$ cat src/rtl/conv_frame_sequencer.sv
// conv_frame_sequencer
// ---------------------------------------------------------------------------
// Frame-level controller placed in front of the 3x3 convolution engine.
// It accepts a raw 8-bit pixel stream and forwards each accepted pixel to
// the engine, tagged with its raster col/row position. It counts the
// engine's output strobes, drains the pipeline after the last input pixel,
// and then pulses done. A frame error is raised when the number of engine
// outputs differs from the number of interior pixels,
// (IMAGE_WIDTH-2)*(IMAGE_HEIGHT-2).
//
// Handshake: a pixel transfers on any rising clk edge where s_valid and
// s_ready are both high. s_ready is high in STREAM only and does not depend
// on s_valid. s_valid may drop at any time. Low s_valid in STREAM is a
// stall: the counters hold.
//
// Optional build macro: CONV_SEQ_STALL_STATS_EN adds the stall statistics
// outputs stall_cycles and max_stall.
//
// Ports:
//   clk, reset         clock, synchronous active-high reset
//   start              frame start request (acted on only in IDLE)
//   s_pixel/s_valid    upstream pixel stream
//   s_ready            pixel accepted this cycle when s_valid is also high
//   eng_pixel/eng_valid/eng_col/eng_row
//                      registered engine inputs (1-cycle latency)
//   eng_out_valid      engine output strobe
//   busy               high in STREAM and DRAIN
//   done               one-cycle pulse at end of frame
//   frame_error        sticky until the next accepted start
//   out_count          engine outputs counted this frame (saturating)
//   stall_cycles       [macro] STREAM cycles with s_valid low (saturating)
//   max_stall          [macro] longest consecutive stall run this frame
// ---------------------------------------------------------------------------
module conv_frame_sequencer #(
  parameter int IMAGE_WIDTH   = 640,
  parameter int IMAGE_HEIGHT  = 480,
  parameter int DRAIN_TIMEOUT = 64
) (
  input  logic        clk,
  input  logic        reset,
  input  logic        start,
  input  logic [7:0]  s_pixel,
  input  logic        s_valid,
  output logic        s_ready,
  output logic [7:0]  eng_pixel,
  output logic        eng_valid,
  output logic [9:0]  eng_col,
  output logic [9:0]  eng_row,
  input  logic        eng_out_valid,
  output logic        busy,
  output logic        done,
  output logic        frame_error,
  output logic [19:0] out_count
`ifdef CONV_SEQ_STALL_STATS_EN
  ,
  output logic [19:0] stall_cycles,
  output logic [15:0] max_stall
`endif
);

  localparam logic [19:0] EXPECTED = 20'((IMAGE_WIDTH - 2) * (IMAGE_HEIGHT - 2));
  localparam logic [9:0]  LAST_COL = 10'(IMAGE_WIDTH - 1);
  localparam logic [9:0]  LAST_ROW = 10'(IMAGE_HEIGHT - 1);
  localparam int          TW       = $clog2(DRAIN_TIMEOUT + 1);
  localparam logic [TW-1:0] TIMEOUT_LAST = TW'(DRAIN_TIMEOUT - 1);

  typedef enum logic [1:0] {
    IDLE   = 2'd0,
    STREAM = 2'd1,
    DRAIN  = 2'd2,
    DONE   = 2'd3
  } state_t;

  state_t        state;
  state_t        state_next;
  logic [9:0]    col;
  logic [9:0]    row;
  logic [TW-1:0] drain_timer;

  logic xfer;
  logic start_acc;
  logic counting;
  logic last_pixel;
  logic at_expected;
  logic timeout_hit;
  logic err_set;

  assign s_ready     = (state == STREAM);
  assign xfer        = s_ready && s_valid;
  assign start_acc   = (state == IDLE) && start;
  assign counting    = (state == STREAM) || (state == DRAIN);
  assign last_pixel  = xfer && (col == LAST_COL) && (row == LAST_ROW);
  assign at_expected = (out_count == EXPECTED);
  assign timeout_hit = (drain_timer == TIMEOUT_LAST);

  // Next-state logic. In DRAIN, reaching the expected count wins over the
  // timeout. The only error on that path is a strobe arriving when the count
  // is already complete (an overrun).
  always_comb begin
    state_next = state;
    err_set    = 1'b0;
    case (state)
      IDLE:   if (start) state_next = STREAM;
      STREAM: if (last_pixel) state_next = DRAIN;
      DRAIN: begin
        if (at_expected) begin
          state_next = DONE;
          err_set    = eng_out_valid;
        end else if (timeout_hit) begin
          state_next = DONE;
          err_set    = 1'b1;
        end
      end
      DONE:    state_next = IDLE;
      default: state_next = IDLE;
    endcase
  end

  always_ff @(posedge clk) begin
    if (reset) begin
      state       <= IDLE;
      busy        <= 1'b0;
      done        <= 1'b0;
      eng_valid   <= 1'b0;
      eng_pixel   <= '0;
      eng_col     <= '0;
      eng_row     <= '0;
      col         <= '0;
      row         <= '0;
      out_count   <= '0;
      frame_error <= 1'b0;
      drain_timer <= '0;
    end else begin
      state <= state_next;
      // busy and done track the state register exactly.
      busy  <= (state_next == STREAM) || (state_next == DRAIN);
      done  <= (state_next == DONE);

      eng_valid <= xfer;
      if (xfer) begin
        eng_pixel <= s_pixel;
        eng_col   <= col;
        eng_row   <= row;
      end

      if (start_acc) begin
        col         <= '0;
        row         <= '0;
        out_count   <= '0;
        frame_error <= 1'b0;
      end else begin
        if (xfer) begin
          if (col == LAST_COL) begin
            col <= '0;
            row <= (row == LAST_ROW) ? 10'd0 : row + 10'd1;
          end else begin
            col <= col + 10'd1;
          end
        end
        if (counting && eng_out_valid && (out_count != 20'hF_FFFF))
          out_count <= out_count + 20'd1;
        if (err_set)
          frame_error <= 1'b1;
      end

      drain_timer <= (state == DRAIN) ? drain_timer + TW'(1) : '0;
    end
  end

`ifdef CONV_SEQ_STALL_STATS_EN
  logic [15:0] stall_run;
  logic [15:0] stall_run_inc;
  logic        stall;

  assign stall         = (state == STREAM) && !s_valid;
  assign stall_run_inc = (stall_run == 16'hFFFF) ? stall_run : stall_run + 16'd1;

  always_ff @(posedge clk) begin
    if (reset) begin
      stall_cycles <= '0;
      max_stall    <= '0;
      stall_run    <= '0;
    end else if (start_acc) begin
      stall_cycles <= '0;
      max_stall    <= '0;
      stall_run    <= '0;
    end else if (state == STREAM) begin
      if (stall) begin
        if (stall_cycles != 20'hF_FFFF) stall_cycles <= stall_cycles + 20'd1;
        stall_run <= stall_run_inc;
        if (stall_run_inc > max_stall) max_stall <= stall_run_inc;
      end else begin
        stall_run <= '0;
      end
    end
  end
`endif

endmodule

$ cat config.mk
export PLATFORM = asap7
export DESIGN_NAME = conv_frame_sequencer
export DESIGN_NICKNAME = d
export VERILOG_FILES = /design/src/rtl/conv_frame_sequencer.sv
export SDC_FILE = /design/constraint.sdc
export NUM_CORES = 1
export LEC_CHECK = 0
export ABC_AREA = 1
export BUFFER_PORTS_ARGS = -buffer_cell BUFx3_ASAP7_75t_R
export CORE_MARGIN = 1.5
export CORE_UTILIZATION = 58
export CORNER = WC
export CTS_CLUSTER_SIZE = 8
export DETAILED_ROUTE_END_ITERATION = 6
export PLACE_DENSITY = 0.82
export SLEW_MARGIN = 15
export SYNTH_ARGS = -nofsm -noshare
export SYNTH_HDL_FRONTEND = slang
export SYNTH_SLANG_ARGS = --single-unit
$ cat constraint.sdc
# times in ps, capacitances in fF
create_clock -name clk -period 560 [get_ports clk]
set_clock_uncertainty 15 [all_clocks]
set_input_delay 112 -clock clk [delete_from_list [all_inputs] [get_ports clk]]
set_output_delay 112 -clock clk [all_outputs]
set_load 2 [all_outputs]
$ cat asap7_excerpts/config.mk
# Some lines of asap7/config.mk
# The design's config.mk overrides what is set with ?=.
export DONT_USE_CELLS          = *x1p*_ASAP7* *xp*_ASAP7*
export DONT_USE_CELLS          += SDF* ICG*
export MIN_ROUTING_LAYER       ?= M2
export MIN_CLK_ROUTING_LAYER   ?= M4
export MAX_ROUTING_LAYER       ?= M7
$ cat asap7_excerpts/tech.lef
# Some lines of asap7/lef/asap7_tech_1x_201209.lef
LAYER M2
  TYPE ROUTING ;
  DIRECTION HORIZONTAL ;
  WIDTH 0.018 ;
  PITCH 0.045 0.036 ;
END M2
LAYER M3
  TYPE ROUTING ;
  DIRECTION VERTICAL ;
  PITCH 0.036 ;
  WIDTH 0.018 ;
END M3
LAYER M4
  TYPE ROUTING ;
  DIRECTION HORIZONTAL ;
  PITCH 0.048 ;
  WIDTH 0.024 ;
END M4
LAYER M5
  TYPE ROUTING ;
  DIRECTION VERTICAL ;
  PITCH 0.048 ;
  WIDTH 0.024 ;
END M5
LAYER M6
  TYPE ROUTING ;
  DIRECTION HORIZONTAL ;
  PITCH 0.064 ;
  WIDTH 0.032 ;
END M6
LAYER M7
  TYPE ROUTING ;
  DIRECTION VERTICAL ;
  PITCH 0.064 ;
  WIDTH 0.032 ;
  TYPE ROUTING ;
  DIRECTION VERTICAL ;
END M7
# Some lines of asap7/lef/asap7sc7p5t_28_R_1x_220121a.lef
SITE asap7sc7p5t
  CLASS CORE ;
  SIZE 0.054 BY 0.270 ;
END asap7sc7p5t
$ cat asap7_excerpts/setRC.tcl
# Some lines of asap7/setRC.tcl
# kohm/um and fF/um, for estimates until the routed wires are extracted.
set_layer_rc -layer M2 -resistance 4.62311E-02 -capacitance 1.84542E-01
set_layer_rc -layer M3 -resistance 3.63251E-02 -capacitance 1.53955E-01
set_layer_rc -layer M4 -resistance 2.03083E-02 -capacitance 1.89434E-01
set_layer_rc -layer M5 -resistance 1.93005E-02 -capacitance 1.71593E-01
set_layer_rc -layer M6 -resistance 1.18619E-02 -capacitance 1.76146E-01
set_layer_rc -layer M7 -resistance 1.25311E-02 -capacitance 1.47030E-01
set_wire_rc -signal -resistance 3.23151E-02 -capacitance 1.73323E-01
set_wire_rc -clock -resistance 5.13971E-02 -capacitance 1.44549E-01
$ cat asap7_excerpts/cells.lib
/* Parts of the Liberty data used for synthesis and timing (excerpt, values as in the source).
   Cells: for some kinds of gate, the type with the most instances after synthesis of the first run.
   Some cells of the worst setup path after layout of the first run are included. Some of that
   path's arcs have their delay table, with only the index points near the path's slews and loads.
   All files have the units and conditions of the first. Everything else is left out. */
/* asap7/lib/NLDM/asap7sc7p5t_INVBUF_RVT_SS_nldm_220122.lib.gz */
library (asap7sc7p5t_INVBUF_RVT_SS_nldm_211120) {
  delay_model : table_lookup;
  capacitive_load_unit (1,ff);
  leakage_power_unit : "1pW";
  time_unit : "1ps";
  voltage_unit : "1V";
  nom_temperature : 100;
  nom_voltage : 0.63;
  operating_conditions (PVT_0P63V_100C) {
    process : 1;
    temperature : 100;
    voltage : 0.63;
  }
  lu_table_template (delay_template_7x7_x1) {
    variable_1 : input_net_transition;
    variable_2 : total_output_net_capacitance;
  }
  cell (BUFx3_ASAP7_75t_R) {
    area : 0.08748;
    pin (Y) {
      direction : output;
      function : "A";
      timing () {
        related_pin : "A";
        timing_sense : positive_unate;
        timing_type : combinational;
        cell_fall (delay_template_7x7_x1) {
          index_1 ("20, 40, 80");
          index_2 ("5.76, 11.52");
          values ( \
            "39.1304, 49.1311", \
            "46.0787, 56.0753", \
            "57.2445, 67.4644" \
          );
        }
      }
    }
    pin (A) {
      direction : input;
      capacitance : 0.587707;
      rise_capacitance : 0.587656;
      fall_capacitance : 0.587707;
    }
  }
  cell (INVx1_ASAP7_75t_R) {
    area : 0.04374;
    leakage_power () {
      value : 707.158;
    }
    pin (Y) {
      direction : output;
      function : "!A";
    }
    pin (A) {
      direction : input;
      capacitance : 0.578766;
      rise_capacitance : 0.578766;
      fall_capacitance : 0.578112;
    }
  }
}
/* asap7/lib/NLDM/asap7sc7p5t_OA_RVT_SS_nldm_211120.lib.gz */
library (asap7sc7p5t_OA_RVT_SS_nldm_211120) {
  lu_table_template (delay_template_7x7_x1) {
    variable_1 : input_net_transition;
    variable_2 : total_output_net_capacitance;
  }
  cell (OA21x2_ASAP7_75t_R) {
    area : 0.10206;
    leakage_power () {
      value : 2495.68;
    }
    pin (Y) {
      direction : output;
      function : "(A1 * B) + (A2 * B)";
    }
    pin (A1) {
      direction : input;
      capacitance : 0.513005;
      rise_capacitance : 0.508331;
      fall_capacitance : 0.513005;
    }
    pin (A2) {
      direction : input;
      capacitance : 0.542924;
      rise_capacitance : 0.542924;
      fall_capacitance : 0.542145;
    }
    pin (B) {
      direction : input;
      capacitance : 0.531608;
      rise_capacitance : 0.531608;
      fall_capacitance : 0.525547;
    }
  }
  cell (OAI21x1_ASAP7_75t_R) {
    area : 0.11664;
    pin (Y) {
      direction : output;
      function : "(!A1 * !A2) + (!B)";
      timing () {
        related_pin : "A2";
        timing_sense : negative_unate;
        timing_type : combinational;
        cell_fall (delay_template_7x7_x1) {
          index_1 ("40, 80");
          index_2 ("2.88, 5.76, 11.52");
          values ( \
            "29.7873, 42.5537, 67.5374", \
            "38.1555, 52.697, 78.3975" \
          );
        }
      }
    }
    pin (A1) {
      direction : input;
      capacitance : 1.02824;
      rise_capacitance : 1.02824;
      fall_capacitance : 1.01848;
    }
    pin (A2) {
      direction : input;
      capacitance : 0.874367;
      rise_capacitance : 0.874367;
      fall_capacitance : 0.872499;
    }
    pin (B) {
      direction : input;
      capacitance : 1.16756;
      rise_capacitance : 1.16664;
      fall_capacitance : 1.16756;
    }
  }
}
/* asap7/lib/NLDM/asap7sc7p5t_SEQ_RVT_SS_nldm_220123.lib */
library (asap7sc7p5t_SEQ_RVT_SS_nldm_220123) {
  lu_table_template (delay_template_7x7) {
    variable_1 : input_net_transition;
    variable_2 : total_output_net_capacitance;
  }
  cell (DFFHQNx1_ASAP7_75t_R) {
    area : 0.2916;
    leakage_power () {
      value : 3148.24;
    }
    pin (QN) {
      direction : output;
      function : "IQN";
      timing () {
        related_pin : "CLK";
        timing_sense : non_unate;
        timing_type : rising_edge;
        cell_rise (delay_template_7x7) {
          index_1 ("40, 80");
          index_2 ("1.44, 2.88, 5.76");
          values ( \
            "88.81, 101.323, 122.435", \
            "99.1698, 111.686, 132.8" \
          );
        }
      }
    }
    pin (CLK) {
      direction : input;
      capacitance : 0.446638;
      rise_capacitance : 0.446567;
      fall_capacitance : 0.446638;
    }
    pin (D) {
      direction : input;
      capacitance : 0.524726;
      rise_capacitance : 0.524726;
      fall_capacitance : 0.518657;
    }
    ff (IQN,IQNN) {
      clocked_on : "CLK";
      next_state : "!D";
    }
  }
}
/* asap7/lib/NLDM/asap7sc7p5t_SIMPLE_RVT_SS_nldm_211120.lib.gz */
library (asap7sc7p5t_SIMPLE_RVT_SS_nldm_211120) {
  lu_table_template (delay_template_7x7_x1) {
    variable_1 : input_net_transition;
    variable_2 : total_output_net_capacitance;
  }
  cell (NOR2x2_ASAP7_75t_R) {
    area : 0.1458;
    pin (Y) {
      direction : output;
      function : "(!A * !B)";
      timing () {
        related_pin : "A";
        timing_sense : negative_unate;
        timing_type : combinational;
        cell_fall (delay_template_7x7_x1) {
          index_1 ("80, 160");
          index_2 ("1.44, 2.88, 5.76, 11.52");
          values ( \
            "32.3433, 38.6908, 49.063, 65.4783", \
            "44.9581, 53.5705, 68.2918, 90.2638" \
          );
        }
      }
    }
    pin (A) {
      direction : input;
      capacitance : 1.81013;
      rise_capacitance : 1.75854;
      fall_capacitance : 1.81013;
    }
    pin (B) {
      direction : input;
      capacitance : 1.92722;
      rise_capacitance : 1.92722;
      fall_capacitance : 1.9247;
    }
  }
}
# Word-level counts from Yosys, hierarchy flattened
# Index checks and enable logic that the tools add are counted.
# classes
mux	10
n_eq_ne	11
bitwise_logic	1
addsub	4
reduce_logical	12
# op_table
cell	count
$add A10 B1 Y10 const B	2
$add A20 B1 Y20 const B	1
$eq A20 B19 Y1 const B	1
$mux W10	2
$ne A20 B20 Y1 const B	1
$eq A10 B10 Y1 const B	1
$eq A10 B9 Y1 const B	1
$eq A2 B2 Y1 const B	4
$mux W2	4
$pmux W2 S4	1
$add A7 B1 Y7 const B	1
$eq A7 B6 Y1 const B	1
$logic_and A1 B1 Y1	6
$eq A2 B1 Y1 const B	2
$reduce_or A2 Y1	2
$mux W1	3
$logic_not A2 Y1	1
$logic_or A1 B1 Y1	2
$reduce_and A2 Y1	1
$not A1 Y1	1
# totals
word_cells	50
out_inout_bits	53
regBits	81
inputBits	13

# Longest topological paths before layout
# Gate-level depths: netlist of the first run.
# logic_depth
depth_word	8
depth_mapped	9
depth_no_buf	9

# Worst setup path before layout of the first run
# Ideal clock, no wire load.
# synth_timing
kind	reg-to-reg
startpoint	register out_count[0]
endpoint	register out_count[2]
path_stages_with_launch	9
setup_ps	30.0
n_path_buf	1
t_arrival_ps	382.9
synth_period_minus_slack_ps	427.9
t_required_ps	515.0
slack_ps	132.1
cell_sequence	DFFHQNx1 -> NOR2x2 -> NAND3x2 -> NOR3x2 -> NAND3x2 -> OAI21x1 -> BUFx6f -> AND2x4 -> NOR2x2
# synth_between
elab_chain_cells	2
word_cells_on_any_way	3
classes_between	1 x add/sub; 1 x eq/ne; 1 x reduce/logical
# synth_lines
element	line_no	source
from (decl)	53	output logic [19:0] out_count
from (signal assigned)	161	out_count <= out_count + 20'd1;
parallel branches: the longest is 2 deep, another holds $add A20 B1 Y20	--	
# Several ways; the timed one is not identified.
# A chain may end at the register's enable or synchronous reset.

# Final worst setup path of the first run
# layout_timing
startpoint	register out_count[0]
endpoint	register out_count[1]
# Same word-level chain as after synthesis.

# The excerpt's cells in the synthesized netlist of the first run
# synth_cells_by_type
cell	count	total_area_um2
INVx1	90	3.937
DFFHQNx1	81	23.620
OA21x2	64	6.532
OAI21x1	23	2.683
NOR2x2	8	1.166
BUFx3	3	0.262
types not in the excerpt (26)	228	22.818
total	497	61.017

# Slew, load and delay along the final worst setup path of the first run
# Extracted parasitics: loads include the wires, and delays are computed at the effective capacitance, not at the whole load.
# layout_launch
kind	reg-to-reg
launch_clock_arrival_ps	99.5
# layout_arcs
cell	arc	edges	wire_delay_in_ps	input_transition_ps	fanout	load_fF	cell_delay_ps	t_out_ps
DFFHQNx1	CLK -> QN	rise -> rise	0.0	58.9	5	5.06	121.9	221.4
NOR2x2	A -> Y	rise -> fall	0.5	90.9	3	4.46	46.6	268.6
NAND3x2	A -> Y	fall -> rise	0.3	48.1	5	5.51	43.3	312.1
NOR3x2	A -> Y	rise -> fall	0.5	61.4	5	6.66	45.2	357.8
NAND3x2	A -> Y	fall -> rise	0.3	51.5	3	4.23	39.7	397.9
OAI21x1	A2 -> Y	rise -> fall	0.3	50.4	5	5.00	41.5	439.6
BUFx3	A -> Y	fall -> fall	0.5	63.1	8	7.72	55.5	495.6
AND2x2	B -> Y	fall -> fall	1.0	35.7	1	0.96	37.8	534.4
NOR2x1	A -> Y	fall -> rise	0.0	15.3	1	0.61	16.4	550.8
# layout_capture
t_arrival_ps	550.8
t_required_ps	621.6
slack_ps	70.8

==> results.md, run 1 <==
* WP data required at 622 ps
* Worst Setup Path Type: reg -> reg
* TritonCTS clock tree: done
* Switching power at 61.1 uW
* Cell-by-cell trace of the critical path: NOR2x2 > NAND3x2 > NOR3x2 > NAND3x2 > OAI21x1 > BUFx3 > AND2x2 > NOR2x1
* Max_cap viols at 0
* Status: finished clean
* R2R Path Start: out_count[0]
* Crit path max-delay cell type: DFFHQNx1
* Min-Delay Endpoint: eng_valid
* Synth Register Bits at 81
* Syn nets at 510
* Hold Crit Start: s_valid
* Synthesized area at 61.0 sq um
* Min Tclk post-route at 489 ps
* CP Launch Type: register
* Slew @ Worst Pin at 226 ps
* Lkg Pwr at 0.943 uW
* Worst path bufs/invs at 1
* Area share of fa/ha/maj cells after synthesis at 0
* DIE AREA at 176 sq um
* Worst r2r path cells at 8
* Slowest Stage Delay on Critical Path at 122 ps
* Post-CTS Setup Bufs at 0
* PwrDens at 3510 mW/mm^2
* Vias in the first global route at 3920
* Critical Path AT at 551 ps
* Root Buffer: BUFx2
* Final Hold Fails at 0
* Final Wtd Congestion at 0.517
* R2r endpoint: out_count[1]
* Vias per inst at 6.40
* Prevailing post-synth register cell: DFFHQNx1
* First-pass GRT wire length at 1800 um
* Crit end category: register
* Comb power frac at 0.128
* GRT Util Overall at 0.0763
* Nets at 576
* Area share of the leading cell type in the synthesized netlist at 0.387
* Sequential power share at 0.579
* Sink Count at 81
* Core area at 102 sq um
* Yosys warns at 1
* Reg clk slew, reported paths at 59 ps
* Clk buf depth at 2
* Total grt overflow at 0
* Sw frac at 0.252
* Worst R2R Setup Slack at 71 ps
* Total length of routed wires at 1070 um
* Port bufs at 65
* RSZ-0062 raised after global routing: no
* Area growth, synth to finish at 13.4%
* Clock power frac at 0.294
* Seq/Total Area, Yosys at 0.387
* Most used cell, CP: NAND3x2
* Peak VDD IR at 1.62 mV
* Tcrit/Tclk final at 0.874
* Fin. max-slew vios at 0
* Headroom to the max-slew limit at 0.293
* Design Power at 243 uW
* Boundary pin count at 66
* Setup tns final at 0 ps
* Max Freq at 2.04 GHz
* Ant. Diodes at 0
* Post-synthesis simple-gate area fraction at 0.260
* Most numerous cell in the Yosys netlist: INVx1
* Setup Viol. Count Final at 0
* Crit path max fanout at 8
* Die X at 13.3 um
* Largest family of logic cells by synthesized area: simple AND/OR/NAND/NOR gates
* Syn avg cell area at 0.123 sq um
* XOR/XNOR share of the synthesized area at 0.0342
* Pin count of the biggest net entering global routing at 31
* Post-Syn Instances at 497
* WHS Path Cells at 2
* Avg WL per Cell at 1.66 um
* Internal power at 181 uW
* DRC at 0
* Synth cell count leaders: 90 x INVx1, 81 x DFFHQNx1, 64 x OA21x2
* Number of routed nets with antenna violations at 0
* CP delay by family, top: simple AND/OR/NAND/NOR gates
* Htree depth at 3
* DRT iter0 DRCs at 69
* Chip height at 13.3 um
* Clock latency on the worst-skew pair at 100 ps
* DR pass1 iterations at 4
* Share of layout cells above drive strength 1 at 0.373
* Synth top area cells: DFFHQNx1 39%, OA21x2 11%, NOR2x1 6.6%
* Critical path depth at 8
* Area fraction in compound gates after synthesis at 0.216
* Top cell type by total area after synthesis: DFFHQNx1
* CTS buffer count at 9
* Vias post-DR at 4108
* Ys async rst share at 0
* Starting Density at 0.598
* Hold WC Path Type: in -> reg
* Num rows at 37
* DPL Wire Length at 826 um
* Distinct cell type count after synthesis at 32
metrics by stage:
step | util | instances | hold WS, ps | worst slack [ps] | area, sq um
floorplan | - | 497 | 60.5 | 132 | 61.0
global placement | 0.664 | 625 | 62.4 | 92.7 | 67.7
detailed placement | 0.664 | 625 | 63.2 | 81.2 | 67.7
CTS | 0.678 | 641 | 1.74 | 73.2 | 69.1
global route | 0.679 | 642 | 6.18 | 51.4 | 69.2
finish | 0.679 | 642 | 15.5 | 70.8 | 69.2
cell families after synthesis:
family / Yosys count
simple gates: 161
compound gates: 123
buf+inv: 119
xor+xnor: 13
flops: 81
cell type report:
| class | instances | area (sq um) |
|---|---|---|
| clock buffers | 15 | 1.27 |
| clock inverters | 1 | 0.102 |
| fillers | 572 | 32.8 |
| inverters | 100 | 4.53 |
| multi-input cells | 297 | 31.1 |
| flip-flops and latches | 81 | 23.6 |
| well taps | 74 | 2.16 |
| repair buffers | 74 | 6.37 |
cells in the final DEF (no fill, tap or decap), types with 2 or more instances in the layout:
cell type,n
AOI21x1,21
NOR3x1,2
XOR2x2,12
AND2x2,18
BUFx3,67
BUFx2,20
NOR2x2,8
OR3x1,9
OA21x2,64
NOR2x1,46
AND4x1,7
OAI21x1,23
INVx1,90
NAND2x1,36
NAND3x1,5
AND3x1,23
OA211x2,2
AO21x1,12
DFFHQNx1,81
INVx2,9
NAND3x2,2
power groups by stage:
stage | Combinational [uW] | Sequential, uW | Clock (uW)
global placement | 30.8 | 146 | 0
detailed placement | 31.1 | 146 | 0
finish | 31.0 | 140 | 71.3
floorplan | 22.6 | 146 | 0
CTS | 31.2 | 140 | 72.2
global route | 32.7 | 141 | 76.8
state kept, by name (all words and copies together), names as in the netlist:
name         cells
eng_valid        1
row             10
eng_col         10
done             1
eng_pixel        8
col             10
state            2
eng_row         10
out_count       20
drain_timer      7
frame_error      1
busy             1
worst max-delay path by stage:
stage	from	endpoint	slack, ps
CTS	out_count[0]	out_count[17]	73
global placement	out_count[0]	out_count[3]	93
finish	out_count[0]	out_count[1]	71
detailed placement	out_count[0]	out_count[3]	81
floorplan	out_count[0]	out_count[2]	132
global route	out_count[0]	out_count[17]	51
timing repair:
action | 4_1_cts | 5_1_grt
gates resized for setup | 0 | 0
setup endpoints to repair | 0 | 0
hold buffers | 0 | 1
hold endpoints to repair | 0 | 2
per-layer routing:
| metal | vias to the layer above | routed length, um | GRT usage |
|---|---|---|---|
| M1 | 1691 | - | - |
| M2 | 2193 | 454 | 0.177 |
| M3 | 181 | 511 | 0.150 |
| M4 | 43 | 68 | 0.0178 |
| M5 | 0 | 31 | 0.0273 |
| M6 | 0 | 0 | 0 |
| M7 | - | 0 | 0 |
(Power assumes the default switching activity.)
==> run 2, diff against run 1 <==
--- a/config.mk
+++ b/config.mk
@@ -7,12 +7,12 @@
 export LEC_CHECK = 0
 export ABC_AREA = 1
 export BUFFER_PORTS_ARGS = -buffer_cell BUFx3_ASAP7_75t_R
+export CAP_MARGIN = 25
 export CORE_MARGIN = 1.5
-export CORE_UTILIZATION = 58
+export CORE_UTILIZATION = 30
 export CORNER = WC
 export CTS_CLUSTER_SIZE = 8
 export DETAILED_ROUTE_END_ITERATION = 6
-export PLACE_DENSITY = 0.82
 export SLEW_MARGIN = 15
 export SYNTH_ARGS = -nofsm -noshare
 export SYNTH_HDL_FRONTEND = slang
==> results.md, run 2 (synthesized netlist as in run 1, its figures left out) <==
* Chip height at 17.3 um (+30%)
* Htree depth at 3 (unchanged)
* Crit end category: register
* Setup tns final at 0 ps (unchanged)
* Internal power at 184 uW (+1.7%)
* Total grt overflow at 0 (unchanged)
* Slew @ Worst Pin at 169 ps (-56.9 ps)
* Comb power frac at 0.122 (-0.006)
* DRT iter0 DRCs at 36 (-48%)
* Pin count of the biggest net entering global routing at 31 (unchanged)
* Sequential power share at 0.554 (-0.025)
* Highest metal used: M5
* DR pass1 iterations at 4 (unchanged)
* Port bufs at 65 (unchanged)
* Area after DPL at 68.7 sq um (+1.4%)
* RSZ-0062 raised after global routing: no
* DIE AREA at 298 sq um (+70%)
* Max reg flops at 20 (unchanged)
* GRT Util Overall at 0.0485 (-0.0279)
* Vias post-DR at 4024 (-2.0%)
* Final Instance Count excl. Fillers at 672 (+4.7%)
* # hold bufs at CTS at 0 (unchanged)
* Num rows at 52 (+41%)
* WP data required at 617 ps (-4 ps)
* Critical Path AT at 558 ps (+7 ps)
* Worst path bufs/invs at 1 (unchanged)
* Setup Viol. Count Final at 0 (unchanged)
* Commonest non-fill, non-tap cell in the layout: INVx1
* Vias in the first global route at 3979 (+1.5%)
* Core area at 199 sq um (+96%)
* Routed wl M3 at 528 um (+3.3%)
* Final Wtd Congestion at 0.540 (+4.4%)
* Tcrit/Tclk final at 0.894 (+0.0200)
* Sw frac at 0.272 (+0.0202)
* Routed wl M4 at 76 um (+12%)
* Starting Density at 0.306 (-0.292)
* Total length of routed wires at 1150 um (+8.1%)
* Min Tclk post-route at 500 ps (+11.2 ps)
* Most flops, register: out_count
* Avg WL per Cell at 1.71 um (+3.2%)
* Worst Setup Path Type: reg -> reg
* Peak VDD IR at 1.23 mV (-24%)
* Switching power at 69.0 uW (+13%)
* DPL Wire Length at 894 um (+8.2%)
* CP Launch Type: register
* Number of routed nets with antenna violations at 0 (unchanged)
* Final core utilization at 0.355 (-0.324)
* PwrDens at 3590 mW/mm^2 (+2.3%)
* Crit path max fanout at 9 (+1)
* Post-CTS Setup Bufs at 0 (unchanged)
* Clock power frac at 0.324 (+0.030)
* CP delay by family, top: simple AND/OR/NAND/NOR gates
* Status: finished clean
* Boundary pin count at 66 (unchanged)
* Root Buffer: BUFx4
* Lkg Pwr at 0.949 uW (+0.64%)
* Hold WC Path Type: in -> reg
* Max Freq at 2.00 GHz (-2.2%)
* Clock latency on the worst-skew pair at 97 ps (-3 ps)
* Final Hold Fails at 0 (unchanged)
* Commonest non-fill, non-tap cells in the layout: 90 x INVx1, 81 x DFFHQNx1, 66 x BUFx3
* Slowest Stage Delay on Critical Path at 119 ps (-3 ps)
* First-pass GRT wire length at 1900 um (+5.8%)
* Area growth, synth to finish at 15.9%
* Nets at 576 (unchanged)
* Reg clk slew, reported paths at 41 ps (-18 ps)
* Ant. Diodes at 0 (unchanged)
* Share of layout cells above drive strength 1 at 0.373 (unchanged)
* Most used cell, CP: NAND3x2
* Placed cell count at 656 (+5.0%)
* TritonCTS clock tree: done
* CTS buffer count at 9 (unchanged)
* Crit path max-delay cell type: DFFHQNx1
* CTS resizes at 0 (unchanged)
* M2 WL at 524 um (+15%)
* Max_cap viols at 0 (unchanged)
* Die X at 17.3 um (+30%)
* Finished Cell Area at 70.7 sq um (+2.2%)
* Headroom to the max-slew limit at 0.471 (+0.178)
* Fin. max-slew vios at 0 (unchanged)
* DRC at 0 (unchanged)
* Sink Count at 81 (unchanged)
* Cell-by-cell trace of the critical path: NOR2x2 > NAND3x2 > NOR3x2 > NAND3x2 > OAI21x1 > INVx2 > NAND2x1 > AOI21x1
* Vias per inst at 5.99 (-6.4%)
* Clk buf depth at 2 (unchanged)
-- run 2: cell types whose count changed in the layout (fill, tap and decap cells not counted) --
cell,previous run,this run
BUFx2,20,8
BUFx4,0,9
CKINVDCx5p33,0,2
INVx3,1,3
BUFx10,1,0
BUFx3,67,66
INVx6,0,1
-- run 2: metrics by stage --
stage | power [uW] | hold slack, ps | setup slack [ps]
after detailed placement | 178 | 65.3 | 65.4
after CTS | 256 | 10.9 | 56.8
final | 254 | 14.0 | 59.6
after floorplan | 169 | 60.5 | 132
after global placement | 178 | 64.0 | 70.2
after global routing | 262 | 7.40 | 37.8
-- run 2: worst paths after layout --
check / cells after the start / end / slack (ps) / start
setup / recovery: 8 / out_count[18] / 60 / out_count[0]
hold / removal: 2 / state[0] / 14 / reset
setup reg to reg: 8 / out_count[18] / 60 / out_count[0]
hold reg to reg: 1 / frame_error / 66 / frame_error
-- run 2: final cells by class --
class	instances	area (sq um)
clock buffer	10	1.04
sequential	81	23.6
timing repair buffer	74	6.36
tap	104	3.03
multi-input combinational	297	31.1
fill	998	129
clock inverter	6	1.01
inverter	100	4.53
-- run 2: layer usage --
metal,up-vias,track usage
M1,1691,-
M2,2150,0.115
M3,153,0.0896
M4,30,0.0197
M5,0,0.0123
M6,0,0
M7,-,0
-- run 2: power by group through the flow --
stage / Clock (uW) / Sequential (uW) / Combinational, uW
6_report: 82.3 / 140 / 31.0
5_1_grt: 88.9 / 141 / 32.9
4_1_cts: 84.4 / 140 / 31.5
3_5_place_dp: 0 / 146 / 31.4
3_3_place_gp: 0 / 146 / 31.2
2_1_floorplan: 0 / 146 / 22.6
==> run 3, diff against run 2 <==
--- a/config.mk
+++ b/config.mk
@@ -8,11 +8,14 @@
 export ABC_AREA = 1
 export BUFFER_PORTS_ARGS = -buffer_cell BUFx3_ASAP7_75t_R
 export CAP_MARGIN = 25
+export CELL_PAD_IN_SITES_DETAIL_PLACEMENT = 1
+export CELL_PAD_IN_SITES_GLOBAL_PLACEMENT = 2
 export CORE_MARGIN = 1.5
 export CORE_UTILIZATION = 30
 export CORNER = WC
 export CTS_CLUSTER_SIZE = 8
 export DETAILED_ROUTE_END_ITERATION = 6
+export PLACE_DENSITY_LB_ADDON = 0.1
 export SLEW_MARGIN = 15
 export SYNTH_ARGS = -nofsm -noshare
 export SYNTH_HDL_FRONTEND = slang
==> results.md, run 3 (synthesized netlist as in run 1, its figures left out) <==
* Status: finished clean
* DR pass1 iterations at 3 (-1)
* R2r endpoint: out_count[1]
* R2R Path Start: out_count[1]
* WP data required at 619 ps (about the same)
* Headroom to the max-slew limit at 0.449 (-0.0217)
* Chip height at 17.3 um (unchanged)
* DIE AREA at 298 sq um (unchanged)
* Crit path max-delay cell type: DFFHQNx1
* Area growth, synth to finish at 15.6%
* Final Hold Fails at 0 (unchanged)
* Final core utilization at 0.354 (-0.000878)
* Hold WC Path Type: in -> reg
* Worst R2R Setup Slack at 77 ps (+18 ps)
* Vias post-DR at 4100 (+1.9%)
* PwrDens at 3660 mW/mm^2 (+2.0%)
* CTS resizes at 0 (unchanged)
* Slowest Stage Delay on Critical Path at 114 ps (-5 ps)
* DPL Wire Length at 987 um (+10%)
* Most used cell, CP: NAND3x2
* Worst r2r path cells at 8 (unchanged)
* Port bufs at 65 (unchanged)
* Setup tns final at 0 ps (unchanged)
* CP delay by family, top: simple AND/OR/NAND/NOR gates
* Worst Setup Path Type: reg -> reg
* Most flops, register: out_count
* DRC at 0 (unchanged)
* CP Launch Type: register
* Nets at 579 (+0.52%)
* Final Instance Count excl. Fillers at 674 (+0.30%)
* Max_cap viols at 0 (unchanged)
* GRT Util Overall at 0.0537 (+0.00520)
* Area after DPL at 68.9 sq um (+0.32%)
* Worst path bufs/invs at 1 (unchanged)
* First-pass GRT wire length at 2060 um (+8.6%)
* Die X at 17.3 um (unchanged)
* DRT iter0 DRCs at 83 (+130%)
* Final hold slack at 19.3 ps (+5.29 ps)
* Vias in the first global route at 4097 (+3.0%)
* # hold bufs at CTS at 0 (unchanged)
* Pin count of the biggest net entering global routing at 31 (unchanged)
* Layout fillers at 1207 (+21%)
* Total grt overflow at 0 (unchanged)
* WHS Path Cells at 2 (unchanged)
* Vias per inst at 6.08 (+1.6%)
* Clock latency on the worst-skew pair at 93 ps (-4 ps)
* Placed cell count at 659 (+0.46%)
* Min Tclk post-route at 483 ps (-17.7 ps)
* Lkg Pwr at 0.955 uW (+0.58%)
* Tcrit/Tclk final at 0.862 (-0.0315)
* Setup Viol. Count Final at 0 (unchanged)
* Ant. Diodes at 0 (unchanged)
* RSZ-0062 raised after global routing: no
* Max Freq at 2.07 GHz (+3.7%)
* Slew @ Worst Pin at 176 ps (+6.93 ps)
* Commonest non-fill, non-tap cell in the layout: INVx1
* Htree depth at 3 (unchanged)
* Number of routed nets with antenna violations at 0 (unchanged)
* Root Buffer: BUFx4
* Avg WL per Cell at 1.93 um (+13%)
* Finished Cell Area at 70.5 sq um (-0.25%)
* Cell-by-cell trace of the critical path: NOR2x2 > NAND3x2 > NOR3x2 > NAND3x2 > OAI21x1 > BUFx2 > AND2x2 > NOR2x1
* Core area at 199 sq um (unchanged)
* Crit end category: register
* CTS buffer count at 9 (unchanged)
* Crit path max fanout at 9 (unchanged)
* Boundary pin count at 66 (unchanged)
* Total length of routed wires at 1300 um (+13%)
* Final Wtd Congestion at 0.529 (-2.1%)
* Clk buf depth at 2 (unchanged)
* Max reg flops at 20 (unchanged)
* Sink Count at 81 (unchanged)
* Min-Delay Endpoint: state[1]
* Commonest non-fill, non-tap cells in the layout: 90 x INVx1, 81 x DFFHQNx1, 66 x BUFx3
* Reg clk slew, reported paths at 37 ps (-3 ps)
* Share of layout cells above drive strength 1 at 0.375 (+0.00220)
* Starting Density at 0.306 (unchanged)
* Peak VDD IR at 0.869 mV (-30%)
* TritonCTS clock tree: done
* Num rows at 52 (unchanged)
* Post-CTS Setup Bufs at 0 (unchanged)
* Fin. max-slew vios at 0 (unchanged)
* Hold Crit Start: reset
* Critical Path AT at 542 ps (-16 ps)
## run 3: routing by layer
layer | vias to the layer above | track usage | routed length, um
M1 | 1696 | - | -
M4 | 48 | 0.0143 | 62
M5 | 0 | 0.0182 | 38
M3 | 110 | 0.102 | 596
M6 | 0 | 0 | 0
M7 | - | 0 | 0
M2 | 2246 | 0.128 | 603
## run 3: power by group
part	internal, uW	switching (uW)	total, uW	leakage [uW]
clock	39.3	46.9	86.3	0.0279
combinational	14.5	16.2	31.5	0.719
sequential	139	1.40	141	0.208
total	193	64.5	258	0.955
## run 3: worst max path at each step
stage / from / to / slack, ps / depth (start not counted)
4_1_cts: out_count[1] / out_count[1] / 73 / 8
6_report: out_count[1] / out_count[1] / 77 / 8
2_1_floorplan: out_count[0] / out_count[2] / 132 / 8
3_3_place_gp: out_count[1] / out_count[1] / 83 / 8
3_5_place_dp: out_count[1] / out_count[1] / 73 / 8
5_1_grt: out_count[1] / out_count[1] / 51 / 8
## run 3: per-stage QoR
| stage | power (uW) | setup slack (ps) |
|---|---|---|
| after floorplan | 169 | 132 |
| after global placement | 178 | 83.4 |
| after detailed placement | 178 | 73.0 |
| after CTS | 261 | 72.6 |
| after global routing | 267 | 51.4 |
| final | 258 | 77.2 |
## run 3: cell type report
cell class | instances | area (sq um) | area share
clock inverter | 1 | 0.102 | 0.00145
sequential | 81 | 23.6 | 0.335
tap | 104 | 3.03 | 0.0430
multi-input combinational | 297 | 31.1 | 0.441
clock buffer | 14 | 1.55 | 0.0219
timing repair buffer | 77 | 6.58 | 0.0932
inverter | 100 | 4.53 | 0.0643
